### src/rtl/regfile_pkg.sv
// Shared types and constants for the register-file writeback arbiter.
// Requester indices double as the bit positions in the arbiter's one-hot grant.
package regfile_pkg;
    localparam int XLEN    = 32;
    localparam int REG_AW  = 5;
    localparam int REQ_ALU = 0;
    localparam int REQ_MEM = 1;

    typedef struct packed {
        logic [REG_AW-1:0] addr;
        logic [XLEN-1:0]   data;
    } wb_req_t;
endpackage

### src/rtl/rr_arbiter2.sv
// Two-way round-robin arbiter with a one-hot grant.
// The pointer selects the winner only when both requesters contend.
module rr_arbiter2
    import regfile_pkg::*;
(
    input  logic       clk,
    input  logic       rst,
    input  logic [1:0] req_i,
    output logic [1:0] gnt_o
);
    logic rr_ptr_q, rr_ptr_d;

    always_comb begin
        gnt_o = req_i;
        if (&req_i) gnt_o = rr_ptr_q ? 2'b10 : 2'b01;
    end

    // After a grant, favour whoever lost; with no grant the pointer holds.
    always_comb begin
        rr_ptr_d = rr_ptr_q;
        if (gnt_o[REQ_ALU])      rr_ptr_d = 1'b1;
        else if (gnt_o[REQ_MEM]) rr_ptr_d = 1'b0;
    end

    always_ff @(posedge clk or posedge rst) begin
        if (rst) rr_ptr_q <= 1'b0;
        else     rr_ptr_q <= rr_ptr_d;
    end
endmodule

### src/rtl/regfile_wb_arbiter.sv
// Shares the register-file write port between ALU and load writeback.
// Define WB_FORWARD_EN to bypass the in-flight write onto the read ports.
module regfile_wb_arbiter
    import regfile_pkg::*;
#(
    parameter int XLEN   = 32,
    parameter int REG_AW = 5
) (
    input  logic              clk,
    input  logic              rst,
    input  logic              alu_valid,
    input  logic [REG_AW-1:0] alu_addr,
    input  logic [XLEN-1:0]   alu_data,
    output logic              alu_ready,
    input  logic              mem_valid,
    input  logic [REG_AW-1:0] mem_addr,
    input  logic [XLEN-1:0]   mem_data,
    output logic              mem_ready,
    output logic              rf_we,
    output logic [REG_AW-1:0] rf_waddr,
    output logic [XLEN-1:0]   rf_wdata,
    input  logic [REG_AW-1:0] readReg1,
    input  logic [REG_AW-1:0] readReg2,
    input  logic [XLEN-1:0]   read1,
    input  logic [XLEN-1:0]   read2,
    output logic [XLEN-1:0]   fwd_read1,
    output logic [XLEN-1:0]   fwd_read2
);
    logic       alu_sink, mem_sink;
    logic [1:0] arb_req, gnt;
    wb_req_t    alu_req, mem_req, win_req;

    logic              rf_we_q, rf_we_d;
    logic [REG_AW-1:0] rf_waddr_q, rf_waddr_d;
    logic [XLEN-1:0]   rf_wdata_q, rf_wdata_d;

    // x0 writes are acknowledged immediately and never reach the arbiter.
    assign alu_sink = alu_valid && (alu_addr == '0);
    assign mem_sink = mem_valid && (mem_addr == '0);

    assign arb_req[REQ_ALU] = !rst && alu_valid && (alu_addr != '0);
    assign arb_req[REQ_MEM] = !rst && mem_valid && (mem_addr != '0);

    rr_arbiter2 u_arb (
        .clk   (clk),
        .rst   (rst),
        .req_i (arb_req),
        .gnt_o (gnt)
    );

    assign alu_ready = !rst && (alu_sink || gnt[REQ_ALU]);
    assign mem_ready = !rst && (mem_sink || gnt[REQ_MEM]);

    assign alu_req = '{addr: alu_addr, data: alu_data};
    assign mem_req = '{addr: mem_addr, data: mem_data};
    assign win_req = gnt[REQ_MEM] ? mem_req : alu_req;

    always_comb begin
        rf_we_d    = |gnt;
        rf_waddr_d = rf_waddr_q;
        rf_wdata_d = rf_wdata_q;
        if (|gnt) begin
            rf_waddr_d = win_req.addr;
            rf_wdata_d = win_req.data;
        end
    end

    always_ff @(posedge clk or posedge rst) begin
        if (rst) begin
            rf_we_q    <= 1'b0;
            rf_waddr_q <= '0;
            rf_wdata_q <= '0;
        end else begin
            rf_we_q    <= rf_we_d;
            rf_waddr_q <= rf_waddr_d;
            rf_wdata_q <= rf_wdata_d;
        end
    end

    assign rf_we    = rf_we_q;
    assign rf_waddr = rf_waddr_q;
    assign rf_wdata = rf_wdata_q;

`ifdef WB_FORWARD_EN
    // The regfile only holds the new value from the cycle after rf_we.
    assign fwd_read1 = (rf_we_q && (rf_waddr_q == readReg1) && (readReg1 != '0)) ? rf_wdata_q : read1;
    assign fwd_read2 = (rf_we_q && (rf_waddr_q == readReg2) && (readReg2 != '0)) ? rf_wdata_q : read2;
`else
    logic unused_rd_addr;
    assign unused_rd_addr = ^{readReg1, readReg2};
    assign fwd_read1      = read1;
    assign fwd_read2      = read2;
`endif
endmodule

### config.mk
export PLATFORM = ihp-sg13g2
export DESIGN_NAME = regfile_wb_arbiter
export DESIGN_NICKNAME = d
export VERILOG_FILES = /design/src/rtl/regfile_pkg.sv /design/src/rtl/rr_arbiter2.sv /design/src/rtl/regfile_wb_arbiter.sv
export SDC_FILE = /design/constraint.sdc
export NUM_CORES = 1
export LEC_CHECK = 0
export BUFFER_PORTS_ARGS = -buffer_cell sg13g2_buf_1
export CAP_MARGIN = 20
export CORE_AREA = 20 20 140 114
export CTS_BUF_LIST = sg13g2_buf_8
export DETAILED_ROUTE_END_ITERATION = 10
export DIE_AREA = 0 0 160 134
export PLACE_DENSITY_LB_ADDON = 0.25
export SLEW_MARGIN = 20
export SYNTH_ARGS = -nofsm -noshare
export SYNTH_HDL_FRONTEND = slang
export SYNTH_SLANG_ARGS = --single-unit
### constraint.sdc
create_clock -name clk -period 1.2 [get_ports clk]
set_input_delay 0.06 -clock clk [delete_from_list [all_inputs] [get_ports clk]]
set_output_delay 0.06 -clock clk [all_outputs]
set_load 0.02 [all_outputs]
Yosys cells after proc, flatten, opt, wreduce, memory -nomap -nowiden
Index checks and enable logic that the tools add are counted.
{ "totals": {"wordCells": 27, "inputBits": 152, "ff_bits": 39, "output_inout_bits": 104} }
{ "classes": {"reduce_logical": 18, "n_mux": 5} }
{ "op_table": {"columns": ["cell", "count"], "rows": [
  ["37-bit 2-to-1 mux", 1],
  ["5-bit zero test", 2],
  ["5-bit nonzero test", 2],
  ["1-bit logical AND", 8],
  ["2-bit 2-to-1 mux", 2],
  ["1-bit logical OR", 2],
  ["1-bit 2-to-1 mux", 2],
  ["2-bit AND reduction", 1],
  ["2-bit nonzero test", 1],
  ["2-bit OR reduction", 1],
  ["1-bit zero test", 1]
]} }

Longest topological paths before layout
Gate-level depths: netlist of the first run.
{ "depth": {"ltp_word": 7, "ltp_mapped": 7, "mapped_depth_nobuf": 4} }

Hierarchy
From an unflattened synthesis of the first run, not the netlist that was laid out.
{ "unflattened": {"hier_cells": 290, "area_unflattened_um2": 4269.3} }
{ "modules_own_cells": {"columns": ["mod", "seq_area_each_um2", "area_per_inst_um2", "cells_per_inst", "instances"], "rows": [
  ["regfile_wb_arbiter", 1861.6, 4158.6, 281, 1],
  ["rr_arbiter2", 49.0, 110.7, 9, 1]
]} }

Worst setup path before layout of the first run
Ideal clock, no wire load.
{ "synth_timing": {"kind": "input port to flip-flop", "from": "in mem_addr[1]", "to": "reg rf_wdata_q[25], in the netlist rf_wdata[25]", "t_arrival_ns": 0.801, "slack_ns": 0.278, "path_stages": 7, "setup_time_ns": 0.121, "n_path_buf": 3, "required_ns": 1.079, "path_cell_list": "nor4_2 > a21o_1 > buf_1 > buf_4 > buf_2 > nand3_1 > nand3_1"} }
{ "synth_via": {"elab_chain_len": 5, "elab_cells_between_ends": 6, "classes_between": "mux: 2; reduce/logical: 4"} }
{ "synth_rtl": {"columns": ["item", "line", "source"], "rows": [
  ["start, declared", "regfile_wb_arbiter.sv:16", "input logic [REG_AW-1:0] mem_addr,"],
  ["5-bit nonzero test *", "regfile_wb_arbiter.sv:42", "assign arb_req[REQ_MEM] = !rst && mem_valid && (mem_addr != '0);"],
  ["1-bit logical AND *", "regfile_wb_arbiter.sv:42", null],
  ["2-bit AND reduction", "rr_arbiter2.sv:15", "if (&req_i) gnt_o = rr_ptr_q ? 2'b10 : 2'b01;"],
  ["2-bit 2-to-1 mux *", "rr_arbiter2.sv:15", null],
  ["37-bit 2-to-1 mux or 2-bit OR reduction (tied branches)", "regfile_wb_arbiter.sv:56, regfile_wb_arbiter.sv:62", null],
  ["end signal, assigned", "regfile_wb_arbiter.sv:76", "rf_wdata_q <= rf_wdata_d;"],
  ["end, declared", "regfile_wb_arbiter.sv:35", "logic [XLEN-1:0] rf_wdata_q, rf_wdata_d;"]
]} }
Every way passes the cells marked *; elsewhere a longest branch is shown, timed or not.
A chain may end at the register's enable or synchronous reset.

Worst setup path after layout of the first run
{ "layout_timing": {"from": "in mem_addr[1]", "to": "out alu_ready"} }
{ "layout_via": {"elab_chain_len": 6} }
{ "layout_rtl": {"columns": ["item", "line", "source"], "rows": [
  ["5-bit nonzero test", "regfile_wb_arbiter.sv:42", null],
  ["1-bit logical AND", "regfile_wb_arbiter.sv:42", null],
  ["2-bit AND reduction", "rr_arbiter2.sv:15", null],
  ["2-bit 2-to-1 mux", "rr_arbiter2.sv:15", null],
  ["1-bit logical OR", "regfile_wb_arbiter.sv:51", "assign alu_ready = !rst && (alu_sink || gnt[REQ_ALU]);"],
  ["1-bit logical AND", "regfile_wb_arbiter.sv:51", null],
  ["end, declared", "regfile_wb_arbiter.sv:14", "output logic alu_ready,"]
]} }
Every way passes these cells.

==> tab_implementation.tex, run 1 <==
\begin{tabular}{lr}
\hline
Metric & Value \\
\hline
\multicolumn{2}{l}{\textbf{Timing}} \\
\quad Shortest period the worst path allows & 1110 ps \\
\quad Fin. max-slew vios & 0 \\
\quad Crit share post-route & 0.924 \\
\quad Count of endpoints failing setup in the final report & 0 \\
\quad Peak Freq & 902 MHz \\
\quad Setup TNS Final & 0 ps \\
\quad Worst slew pin tran & 370 ps \\
\quad Number of max-fanout violations in the final report & 0 \\
\quad RSZ-0062 raised after global routing & false \\
\quad Relative slew slack & 0.852 \\
\quad Clock Skews & between 3 and 4 ps \\
\quad Final Hold Viols & 0 \\
\quad Final setup slack of the worst path & 91.8 ps \\
\multicolumn{2}{l}{\textbf{Placed design}} \\
\quad Detailed-placement wirelength estimate & 9.59 mm \\
\quad Final weighted congestion in routability-driven placement & 0.549 \\
\quad Count of input and output buffers & 117 \\
\quad Worst setup timing slack at the placement stage & around 26 ps \\
\multicolumn{2}{l}{\textbf{Pwr}} \\
\quad Largest vdd supply drop & roughly 0.014 V \\
\quad Power per cell area & 713 nW/um2 \\
\quad Static leakage power & 379 nW \\
\multicolumn{2}{l}{\textbf{CTS}} \\
\quad Worst-Skew Late Latency & 170 ps \\
\quad Clk root buf & sg13g2\_buf\_8 \\
\quad Maximum level of the CTS H-tree & 3 \\
\quad Number of sinks on the clock net & 39 \\
\quad Clock tree buffer depth & 2 \\
\quad Clock tree from TritonCTS & done \\
\quad Total setup buffers inserted after CTS & 0 \\
\quad Number of buffers created by CTS & 9 \\
\quad Register clock-pin slew on the reported worst setup and hold paths & 30 ps \\
\quad Post-CTS resize count & 0 \\
\quad Post-cts hold buffer count & 0 \\
\multicolumn{2}{l}{\textbf{Setup path}} \\
\quad Sort of element at the start of the critical path & primary input \\
\quad Critical Path RT & 1140 ps \\
\quad FF-to-FF End & rf\_wdata[29] \\
\quad Critical Path Slowest Stage Cell & sg13g2\_a21o\_1 \\
\quad Data arrival time of the critical path & 1050 ps \\
\quad CP cell instances & buf\_1, nor4\_2, a21o\_1, buf\_1, o21ai\_1, inv\_1, buf\_1 \\
\quad Critical Path Max Stage Delay & 280 ps \\
\quad Number of cells on the worst reg-to-reg path & 5 \\
\quad Stages on worst setup path & 7 \\
\quad Slack of the worst reg-to-reg path & 270 ps \\
\quad Origin of the critical flop-to-flop path & u\_arb.rr\_ptr\_q \\
\quad Most numerous cell on the critical path & sg13g2\_buf\_1 \\
\quad Nature of the critical path endpoint & output port \\
\quad Class of the most critical setup path & in2out \\
\quad Worst path top cell family by delay & buffers and inverters \\
\quad Critical-path maximum fanout & 7 \\
\quad WP buf/inv & 4 \\
\multicolumn{2}{l}{\textbf{Status}} \\
\quad Status & completed \\
\multicolumn{2}{l}{\textbf{Global route}} \\
\quad Via count of the first global-routing pass & approximately 2500 \\
\quad First-pass GRT wire length & about 18 mm \\
\quad Maximum number of pins on one net before global-route repair & 9 \\
\quad Number of antenna violations at the first check in global routing & 0 \\
\quad Remaining global-route overflow & 0 \\
\quad Global routing usage summed across all routing layers & 0.0751 \\
\multicolumn{2}{l}{\textbf{Finish}} \\
\quad Count of antenna diodes in the layout & 0 \\
\quad Area Growth Syn to Fin & 20.4\% \\
\quad Nets & approximately 540 \\
\quad Layout fillers & 686 \\
\quad Fraction of final layout cells with drive strength greater than 1 & 0.0857 \\
\multicolumn{2}{l}{\textbf{Drt}} \\
\quad Vias per cell & roughly 6.1 \\
\quad Iter 0 DRT Violations & 92 \\
\quad Routed wire per std cell & 30.7 um \\
\quad Post-route DRC violation count & 0 \\
\quad Via Count & 2350 \\
\quad Post-route ant nets & 0 \\
\quad Detailed-router iteration count before antenna repair & 4 \\
\quad DRT Wirelength & 11.8 mm \\
\multicolumn{2}{l}{\textbf{Synthesis}} \\
\quad Area of the mapped netlist & 4230 um2 \\
\quad Unique masters post-synth & 18 \\
\quad Yosys warns & 1 \\
\quad Number of flip-flops and latches in the synthesized netlist & 39 \\
\quad Part of the Yosys area used for sequential elements & 0.451 \\
\quad Net count of the mapped netlist & 454 \\
\quad Synth Area per Inst & 14.0 um2 \\
\quad Synthesized instance count & around 300 \\
\multicolumn{2}{l}{\textbf{Floorplan}} \\
\quad Die outline height & 134 um \\
\quad Width of the die & approximately 160 um \\
\quad Tap cells & 0 \\
\quad Boundary pin count & 256 \\
\quad Row cnt & 24 \\
\quad Die Area & 21400 um2 \\
\quad Core region area & 10800 um2 \\
\quad Starting density of the core & 0.391 \\
\multicolumn{2}{l}{\textbf{Hold path}} \\
\quad Type of the worst min-delay path & in2reg \\
\quad Beginning of the worst hold path & alu\_data[2] \\
\quad Hold path endpoint & rf\_wdata[2] \\
\quad WHS Path Cells & 3 \\
\multicolumn{2}{l}{\textbf{Job}} \\
\quad Number of max-cap violations & 0 \\
\hline
\end{tabular}
==> report_power, final <==
part,switching (mW),internal [mW],total [mW]
clock,0.342,0.552,0.895
sequential,0.0632,2.01,2.08
combinational,0.414,0.250,0.664
total,0.820,2.82,3.64
==> final cells by class <==
class	instances	area (um2)	share of cell area
clock buffers	9	212	0.0416
clock inverters	1	5.44	0.00107
inverters	3	16.3	0.00320
multi-input cells	167	1590	0.312
flip-flops and latches	39	1910	0.375
repair buffers	166	1370	0.268
==> cells in the mapped netlist <==
cell             number  share of area
sg13g2_o21ai_1        4         0.0086
sg13g2_buf_1         83           0.14
sg13g2_buf_8          1         0.0056
sg13g2_a21oi_1        2         0.0043
sg13g2_nor2_1         2         0.0034
sg13g2_inv_1          3         0.0039
sg13g2_nand2b_1       1         0.0021
sg13g2_or4_1          1         0.0034
sg13g2_nor4_2         1         0.0051
sg13g2_dfrbpq_1      39           0.45
sg13g2_buf_2          7          0.015
sg13g2_a21o_1         2         0.0060
sg13g2_nor2b_1        2         0.0043
sg13g2_or2_1          1         0.0021
sg13g2_nand4_1       32          0.082
sg13g2_nand2_1        3         0.0051
sg13g2_nand3_1      116           0.25
sg13g2_buf_4          2         0.0069
==> worst min-delay path, delay by kind of cell <==
| kind | cells | cell delay, ps |
|---|---|---|
| buf+inv | 1 | 50 |
| simple gates | 2 | 100 |
==> metal layers <==
metal   routed length, um  vias to the layer above  GRT usage
Metal1                  -                     1214          -
Metal2               5920                     1085      0.173
Metal3               5760                       51      0.130
Metal4                129                        0    0.00282
Metal5                  0                        -          0
==> state kept, by name, summed over array words and instances, names as in the netlist <==
name	count
rf_wdata	32
rf_we	1
u_arb.rr_ptr_q	1
rf_waddr	5
==> worst max-delay path by stage <==
stage	startpoint	endpoint
6_report	mem_addr[1]	alu_ready
5_1_grt	mem_addr[1]	alu_ready
4_1_cts	mem_addr[1]	alu_ready
3_5_place_dp	mem_addr[1]	rf_wdata[16]
3_3_place_gp	mem_addr[1]	rf_wdata[19]
2_1_floorplan	rst	rf_waddr[0]
==> layout by cell type, fill, tap and decap left out <==
master,synthesis,routed
sg13g2_buf_1,83,143
sg13g2_nand3_1,116,116
sg13g2_dfrbpq_1,39,39
sg13g2_nand4_1,32,32
sg13g2_buf_8,1,15
sg13g2_buf_2,7,11
sg13g2_buf_4,2,6
sg13g2_o21ai_1,4,4
sg13g2_inv_1,3,4
sg13g2_nand2_1,3,3
sg13g2_nor2b_1,2,2
sg13g2_nor2_1,2,2
sg13g2_a21oi_1,2,2
sg13g2_a21o_1,2,2
sg13g2_or4_1,1,1
sg13g2_nor4_2,1,1
sg13g2_nand2b_1,1,1
sg13g2_or2_1,1,1
==> per-stage QoR <==
stage	cells	power (mW)	hold WS [ps]	util	cell area, um2
after global routing	385	3.80	70.2	0.470	5100
after CTS	385	3.67	71.0	0.470	5100
final	385	3.64	76.6	0.470	5100
after global placement	375	2.76	120	0.450	4880
after floorplan	302	2.56	141	-	4230
after detailed placement	375	2.76	120	0.450	4880
==> cells by family after synthesis <==
| family | after synthesis | share of synthesized area |
|---|---|---|
| simple gates | 159 | 0.356 |
| buf+inv | 96 | 0.174 |
| flops | 39 | 0.451 |
| compound gates | 8 | 0.0189 |
No activity file was read; power rests on OpenSTA's default activity.
==> inputs of run 2 (changes only) <==
--- a/config.mk
+++ b/config.mk
@@ -7,10 +7,12 @@
 export LEC_CHECK = 0
 export BUFFER_PORTS_ARGS = -buffer_cell sg13g2_buf_1
 export CAP_MARGIN = 20
-export CORE_AREA = 20 20 140 114
+export CELL_PAD_IN_SITES_DETAIL_PLACEMENT = 1
+export CELL_PAD_IN_SITES_GLOBAL_PLACEMENT = 2
+export CORE_AREA = 20 20 190 151
 export CTS_BUF_LIST = sg13g2_buf_8
 export DETAILED_ROUTE_END_ITERATION = 10
-export DIE_AREA = 0 0 160 134
+export DIE_AREA = 0 0 210 171
 export PLACE_DENSITY_LB_ADDON = 0.25
 export SLEW_MARGIN = 20
 export SYNTH_ARGS = -nofsm -noshare
==> tab_implementation.tex, run 2 (same netlist as run 1, synthesis figures left out) <==
\begin{tabular}{lr}
\hline
Metric & Value \\
\hline
\multicolumn{2}{l}{\textbf{Status}} \\
\quad Status & completed \\
\multicolumn{2}{l}{\textbf{Setup path}} \\
\quad CP cell instances & nand2\_1, a21o\_1, buf\_8, buf\_1, o21ai\_1, inv\_1, buf\_1 \\
\quad Worst path top cell family by delay & buffers and inverters \\
\quad Critical Path Max Stage Delay & around 190 ps \\
\quad Critical Path RT & 1140 ps \\
\quad Most numerous cell on the critical path & sg13g2\_buf\_1 \\
\quad Nature of the critical path endpoint & output port \\
\quad WP buf/inv & 4 \\
\quad Sort of element at the start of the critical path & flip-flop \\
\quad Class of the most critical setup path & reg2out \\
\quad Critical Path Slowest Stage Cell & sg13g2\_dfrbpq\_1 \\
\quad Critical-path maximum fanout & 7 \\
\quad Data arrival time of the critical path & 1040 ps \\
\multicolumn{2}{l}{\textbf{Global route}} \\
\quad Via count of the first global-routing pass & about 2800 \\
\quad First-pass GRT wire length & 21.5 mm \\
\quad Maximum number of pins on one net before global-route repair & 9 \\
\quad Remaining global-route overflow & 0 \\
\quad Number of antenna violations at the first check in global routing & 0 \\
\quad Global routing usage summed across all routing layers & 0.0555 \\
\multicolumn{2}{l}{\textbf{Finish}} \\
\quad Layout fillers & 1618 \\
\quad Nets & about 550 \\
\quad Commonest cells after routing, fill and taps aside & sg13g2\_buf\_1, sg13g2\_nand3\_1, sg13g2\_dfrbpq\_1 \\
\quad Area taken by multi-input logic gates & between 1500 and 2000 um2 \\
\quad Register area & 1910 um2 \\
\quad Area Growth Syn to Fin & 22.3\% \\
\quad Non-Filler Cell Area, Final & 5180 um2 \\
\quad Final Instance Count excl. Fillers & 393 \\
\quad Fraction of final layout cells with drive strength greater than 1 & 0.104 \\
\quad Flip-flop count of the largest register after layout & 32 \\
\quad Count of antenna diodes in the layout & 0 \\
\quad Most common cell after layout, fill and taps aside & sg13g2\_buf\_1 \\
\quad Utilization after layout & 0.245 \\
\multicolumn{2}{l}{\textbf{Drt}} \\
\quad Routed wire per std cell & 37.4 um \\
\quad Post-route ant nets & 0 \\
\quad DRT Wirelength & 14.7 mm \\
\quad Iter 0 DRT Violations & 141 \\
\quad Detailed-router iteration count before antenna repair & 4 \\
\quad Vias per cell & 6.02 \\
\quad Post-route DRC violation count & 0 \\
\quad Via Count & approximately 2400 \\
\multicolumn{2}{l}{\textbf{CTS}} \\
\quad Worst-Skew Late Latency & 170 ps \\
\quad Clock tree from TritonCTS & done \\
\quad Post-CTS resize count & 0 \\
\quad Clock tree buffer depth & 2 \\
\quad Total setup buffers inserted after CTS & 0 \\
\quad Number of sinks on the clock net & 39 \\
\quad Number of buffers created by CTS & 9 \\
\quad Maximum level of the CTS H-tree & 3 \\
\quad Post-cts hold buffer count & 0 \\
\quad Register clock-pin slew on the reported worst setup and hold paths & 30 ps \\
\quad Clk root buf & sg13g2\_buf\_8 \\
\multicolumn{2}{l}{\textbf{Job}} \\
\quad Number of max-cap violations & 0 \\
\multicolumn{2}{l}{\textbf{Placed design}} \\
\quad Placed insts & 381 \\
\quad Detailed-placement wirelength estimate & 12.3 mm \\
\quad Worst setup timing slack at the placement stage & 20.9 ps \\
\quad Count of input and output buffers & 117 \\
\quad Final weighted congestion in routability-driven placement & between 0.5 and 0.6 \\
\quad Standard cell area after detailed placement & 4950 um2 \\
\multicolumn{2}{l}{\textbf{Floorplan}} \\
\quad Die outline height & $\sim$170 um \\
\quad Tap cells & 0 \\
\quad Starting density of the core & 0.200 \\
\quad Boundary pin count & 256 \\
\quad Core region area & about 21000 um2 \\
\quad Row cnt & 33 \\
\quad Width of the die & 210 um \\
\quad Die Area & 35900 um2 \\
\multicolumn{2}{l}{\textbf{Timing}} \\
\quad Worst slew pin tran & 302 ps \\
\quad Relative slew slack & 0.879 \\
\quad Post-route worst hold slack & 79.1 ps \\
\quad Shortest period the worst path allows & 1100 ps \\
\quad Fin. max-slew vios & 0 \\
\quad Final setup slack of the worst path & around 99 ps \\
\quad Count of endpoints failing setup in the final report & 0 \\
\quad Number of max-fanout violations in the final report & 0 \\
\quad Clock Skews & 0.901 ps \\
\quad Crit share post-route & 0.917 \\
\quad RSZ-0062 raised after global routing & false \\
\quad Setup TNS Final & 0 ps \\
\quad Peak Freq & 909 MHz \\
\quad Final Hold Viols & 0 \\
\multicolumn{2}{l}{\textbf{Pwr}} \\
\quad Static leakage power & 987 nW \\
\quad Sum of internal, switching and leakage power & roughly 3.7 mW \\
\quad Largest vdd supply drop & 0.00688 V \\
\quad Power per cell area & 714 nW/um2 \\
\multicolumn{2}{l}{\textbf{Hold path}} \\
\quad Type of the worst min-delay path & in2reg \\
\hline
\end{tabular}
==> run 2: final cells by class <==
| class | instances | area share |
|---|---|---|
| clock buffer | 9 | 0.0410 |
| clock inverter | 1 | 0.00105 |
| inverter | 3 | 0.00315 |
| multi-input combinational | 167 | 0.307 |
| sequential | 39 | 0.369 |
| timing repair buffer | 174 | 0.279 |
==> run 2: path summary, 6_finish.rpt <==
check                          startpoint             end  slack [ps]  cells after the start
max in group asynchronous             rst     rf_waddr[1]         590                      4
min in group asynchronous             rst    rf_wdata[18]         230                      2
hold / removal               mem_data[31]    rf_wdata[31]          80                      3
setup reg to reg           u_arb.rr_ptr_q    rf_wdata[13]         300                      6
hold reg to reg            u_arb.rr_ptr_q  u_arb.rr_ptr_q         300                      2
setup / recovery           u_arb.rr_ptr_q       alu_ready         100                      7
==> run 2: power breakdown <==
part	internal [mW]	switching, mW
clock	0.553	0.364
combinational	0.265	0.437
sequential	2.01	0.0631
==> run 2: per-layer routing <==
metal   GRT usage  wire, um  vias to the layer above
Metal5          0         0                        -
Metal4    0.00101        42                        0
Metal3      0.101      7500                       14
Metal2      0.122      7170                     1121
Metal1          -         -                     1231
==> run 2: worst register-to-register path, stage by stage, from the launching register on <==
cell             delay, ps
sg13g2_dfrbpq_1        190
sg13g2_nor2b_1          50
sg13g2_o21ai_1          50
sg13g2_buf_2           180
sg13g2_buf_4           160
sg13g2_nand3_1         100
sg13g2_nand3_1          60
==> inputs of run 3 (changes only) <==
--- a/config.mk
+++ b/config.mk
@@ -8,12 +8,13 @@
 export BUFFER_PORTS_ARGS = -buffer_cell sg13g2_buf_1
 export CAP_MARGIN = 20
 export CELL_PAD_IN_SITES_DETAIL_PLACEMENT = 1
-export CELL_PAD_IN_SITES_GLOBAL_PLACEMENT = 2
-export CORE_AREA = 20 20 190 151
+export CELL_PAD_IN_SITES_GLOBAL_PLACEMENT = 1
+export CORE_AREA = 20 20 166 133
 export CTS_BUF_LIST = sg13g2_buf_8
 export DETAILED_ROUTE_END_ITERATION = 10
-export DIE_AREA = 0 0 210 171
-export PLACE_DENSITY_LB_ADDON = 0.25
+export DIE_AREA = 0 0 186 153
+export HOLD_SLACK_MARGIN = 0.1
+export PLACE_DENSITY_LB_ADDON = 0.1
 export SLEW_MARGIN = 20
 export SYNTH_ARGS = -nofsm -noshare
 export SYNTH_HDL_FRONTEND = slang
==> tab_implementation.tex, run 3 (same netlist as run 1, synthesis figures left out) <==
\begin{tabular}{lr}
\hline
Metric & Value \\
\hline
\multicolumn{2}{l}{\textbf{Global route}} \\
\quad Via count of the first global-routing pass & 2931 \\
\quad Number of antenna violations at the first check in global routing & 0 \\
\quad Remaining global-route overflow & 0 \\
\quad Global routing usage summed across all routing layers & 0.0653 \\
\quad First-pass GRT wire length & 20.7 mm \\
\quad Maximum number of pins on one net before global-route repair & 9 \\
\multicolumn{2}{l}{\textbf{Pwr}} \\
\quad Static leakage power & about 620 nW \\
\quad Largest vdd supply drop & around 0.01 V \\
\quad Power per cell area & 624 nW/um2 \\
\multicolumn{2}{l}{\textbf{Timing}} \\
\quad Number of max-fanout violations in the final report & 0 \\
\quad Count of endpoints failing setup in the final report & 0 \\
\quad Fin. max-slew vios & 0 \\
\quad Crit share post-route & 0.877 \\
\quad Setup TNS Final & 0 ps \\
\quad Peak Freq & 951 MHz \\
\quad RSZ-0062 raised after global routing & false \\
\quad Clock Skews & approximately 2.1 ps \\
\quad Worst slew pin tran & 224 ps \\
\quad Final Hold Viols & 0 \\
\quad Relative slew slack & 0.911 \\
\quad Shortest period the worst path allows & between 1000 and 1500 ps \\
\multicolumn{2}{l}{\textbf{CTS}} \\
\quad Clock tree from TritonCTS & done \\
\quad Register clock-pin slew on the reported worst setup and hold paths & 30 ps \\
\quad Total setup buffers inserted after CTS & 0 \\
\quad Maximum level of the CTS H-tree & 3 \\
\quad Number of buffers created by CTS & 9 \\
\quad Clock tree buffer depth & 2 \\
\quad Clk root buf & sg13g2\_buf\_8 \\
\quad Number of sinks on the clock net & 39 \\
\quad Worst-Skew Late Latency & $\sim$170 ps \\
\multicolumn{2}{l}{\textbf{Setup path}} \\
\quad Nature of the critical path endpoint & output port \\
\quad Number of cells on the worst reg-to-reg path & 6 \\
\quad Origin of the critical flop-to-flop path & u\_arb.rr\_ptr\_q \\
\quad Data arrival time of the critical path & 990 ps \\
\quad Class of the most critical setup path & reg2out \\
\quad Worst path top cell family by delay & compound AO/OA/AOI/OAI gates \\
\quad WP buf/inv & 3 \\
\quad FF-to-FF End & rf\_wdata[21] \\
\quad Sort of element at the start of the critical path & flip-flop \\
\quad Slack of the worst reg-to-reg path & 300 ps \\
\quad CP cell instances & nand2\_1, a21o\_2, buf\_8, o21ai\_1, inv\_1, buf\_1 \\
\quad Critical Path RT & 1140 ps \\
\quad Critical Path Slowest Stage Cell & sg13g2\_a21o\_2 \\
\quad Critical-path maximum fanout & 8 \\
\quad Critical Path Max Stage Delay & 220 ps \\
\multicolumn{2}{l}{\textbf{Finish}} \\
\quad Commonest cells after routing, fill and taps aside & sg13g2\_buf\_1, sg13g2\_nand3\_1, sg13g2\_dlygate4sd3\_1 \\
\quad Layout fillers & around 1200 \\
\quad Flip-flop count of the largest register after layout & 32 \\
\quad Register area & 1910 um2 \\
\quad Count of antenna diodes in the layout & 0 \\
\quad Area Growth Syn to Fin & 43.2\% \\
\quad Fraction of final layout cells with drive strength greater than 1 & 0.0852 \\
\quad Nets & 599 \\
\quad Area taken by multi-input logic gates & 1590 um2 \\
\quad Non-Filler Cell Area, Final & 6060 um2 \\
\quad Most common cell after layout, fill and taps aside & sg13g2\_buf\_1 \\
\multicolumn{2}{l}{\textbf{Floorplan}} \\
\quad Core region area & around 16000 um2 \\
\quad Row cnt & 29 \\
\quad Starting density of the core & 0.266 \\
\quad Die outline height & 153 um \\
\quad Boundary pin count & around 260 \\
\quad Tap cells & 0 \\
\quad Die Area & approximately 28000 um2 \\
\quad Width of the die & $\sim$190 um \\
\multicolumn{2}{l}{\textbf{Drt}} \\
\quad Routed wire per std cell & 31.3 um \\
\quad Post-route ant nets & 0 \\
\quad Vias per cell & 5.87 \\
\quad DRT Wirelength & $\sim$14 mm \\
\quad Detailed-router iteration count before antenna repair & 4 \\
\quad Via Count & 2617 \\
\quad Post-route DRC violation count & 0 \\
\quad Iter 0 DRT Violations & 98 \\
\multicolumn{2}{l}{\textbf{Hold path}} \\
\quad Hold path endpoint & rf\_wdata[7] \\
\quad WHS Path Cells & 3 \\
\quad Type of the worst min-delay path & in2reg \\
\quad Beginning of the worst hold path & alu\_data[7] \\
\multicolumn{2}{l}{\textbf{Status}} \\
\quad Status & completed \\
\multicolumn{2}{l}{\textbf{Placed design}} \\
\quad Detailed-placement wirelength estimate & between 10 and 15 mm \\
\quad Count of input and output buffers & approximately 120 \\
\quad Final weighted congestion in routability-driven placement & 0.525 \\
\quad Standard cell area after detailed placement & about 4900 um2 \\
\multicolumn{2}{l}{\textbf{Job}} \\
\quad Number of max-cap violations & 0 \\
\hline
\end{tabular}
-- run 3: cell types whose count changed in the layout (fill, tap and decap cells not counted) --
cell                  delta
sg13g2_buf_4             -5
sg13g2_dlygate4sd3_1    +57
sg13g2_a21o_1            -1
sg13g2_a21o_2            +1
sg13g2_buf_8             +1
-- run 3: tightest hold or removal path: stages --
cell and delay [ps]:
sg13g2_buf_1 50, sg13g2_nand4_1 40, sg13g2_nand3_1 80
-- run 3: timing repair --
item | in CTS | in global routing
endpoints found under the hold margin | 30 | 0
gates resized for setup | 0 | 1
hold buffers | 57 | 0
setup endpoints to repair | 0 | 1
-- run 3: how the worst max path moves through the flow --
stage,start,to,cells past startpoint
after floorplan,rst,rf_waddr[0],1
after global placement,mem_addr[1],rf_wdata[12],6
after detailed placement,mem_addr[1],rf_wdata[16],6
after CTS,u_arb.rr_ptr_q,alu_ready,6
after global routing,u_arb.rr_ptr_q,alu_ready,6
final,u_arb.rr_ptr_q,alu_ready,6
-- run 3: cell type report --
type	count	share of cell area
Clock buffer	9	0.0350
Sequential cell	39	0.315
Clock inverter	1	0.000898
Timing Repair Buffer	227	0.384
Multi-Input combinational cell	167	0.262
Inverter	3	0.00269
-- run 3: report_power, final --
group	internal, mW	total [mW]	switching, mW
Sequential	2.01	2.08	0.0639
Clock	0.552	0.905	0.352
Combinational	0.362	0.803	0.441
-- run 3: stage by stage --
| stage | total power, mW | instances | setup WS, ps | utilization | hold slack [ps] |
|---|---|---|---|---|---|
| after global routing | 3.95 | 446 | 44.3 | 0.380 | 104 |
| final | 3.79 | 446 | 148 | 0.380 | 104 |
| after floorplan | 2.56 | 302 | 253 | - | 141 |
| after detailed placement | 2.80 | 379 | -7.38 | 0.308 | 120 |
| after global placement | 2.80 | 379 | 15.3 | 0.308 | 120 |
| after CTS | 3.83 | 446 | 65.1 | 0.380 | 100 |
-- run 3: routing by layer --
layer,part of all wire,GRT usage,routed length [um],vias to the layer above
Metal1,-,-,-,1338
Metal2,0.52,0.155,7260,1242
Metal3,0.47,0.110,6600,37
Metal4,0.0065,0.00109,90,0
Metal5,0,0,0,-
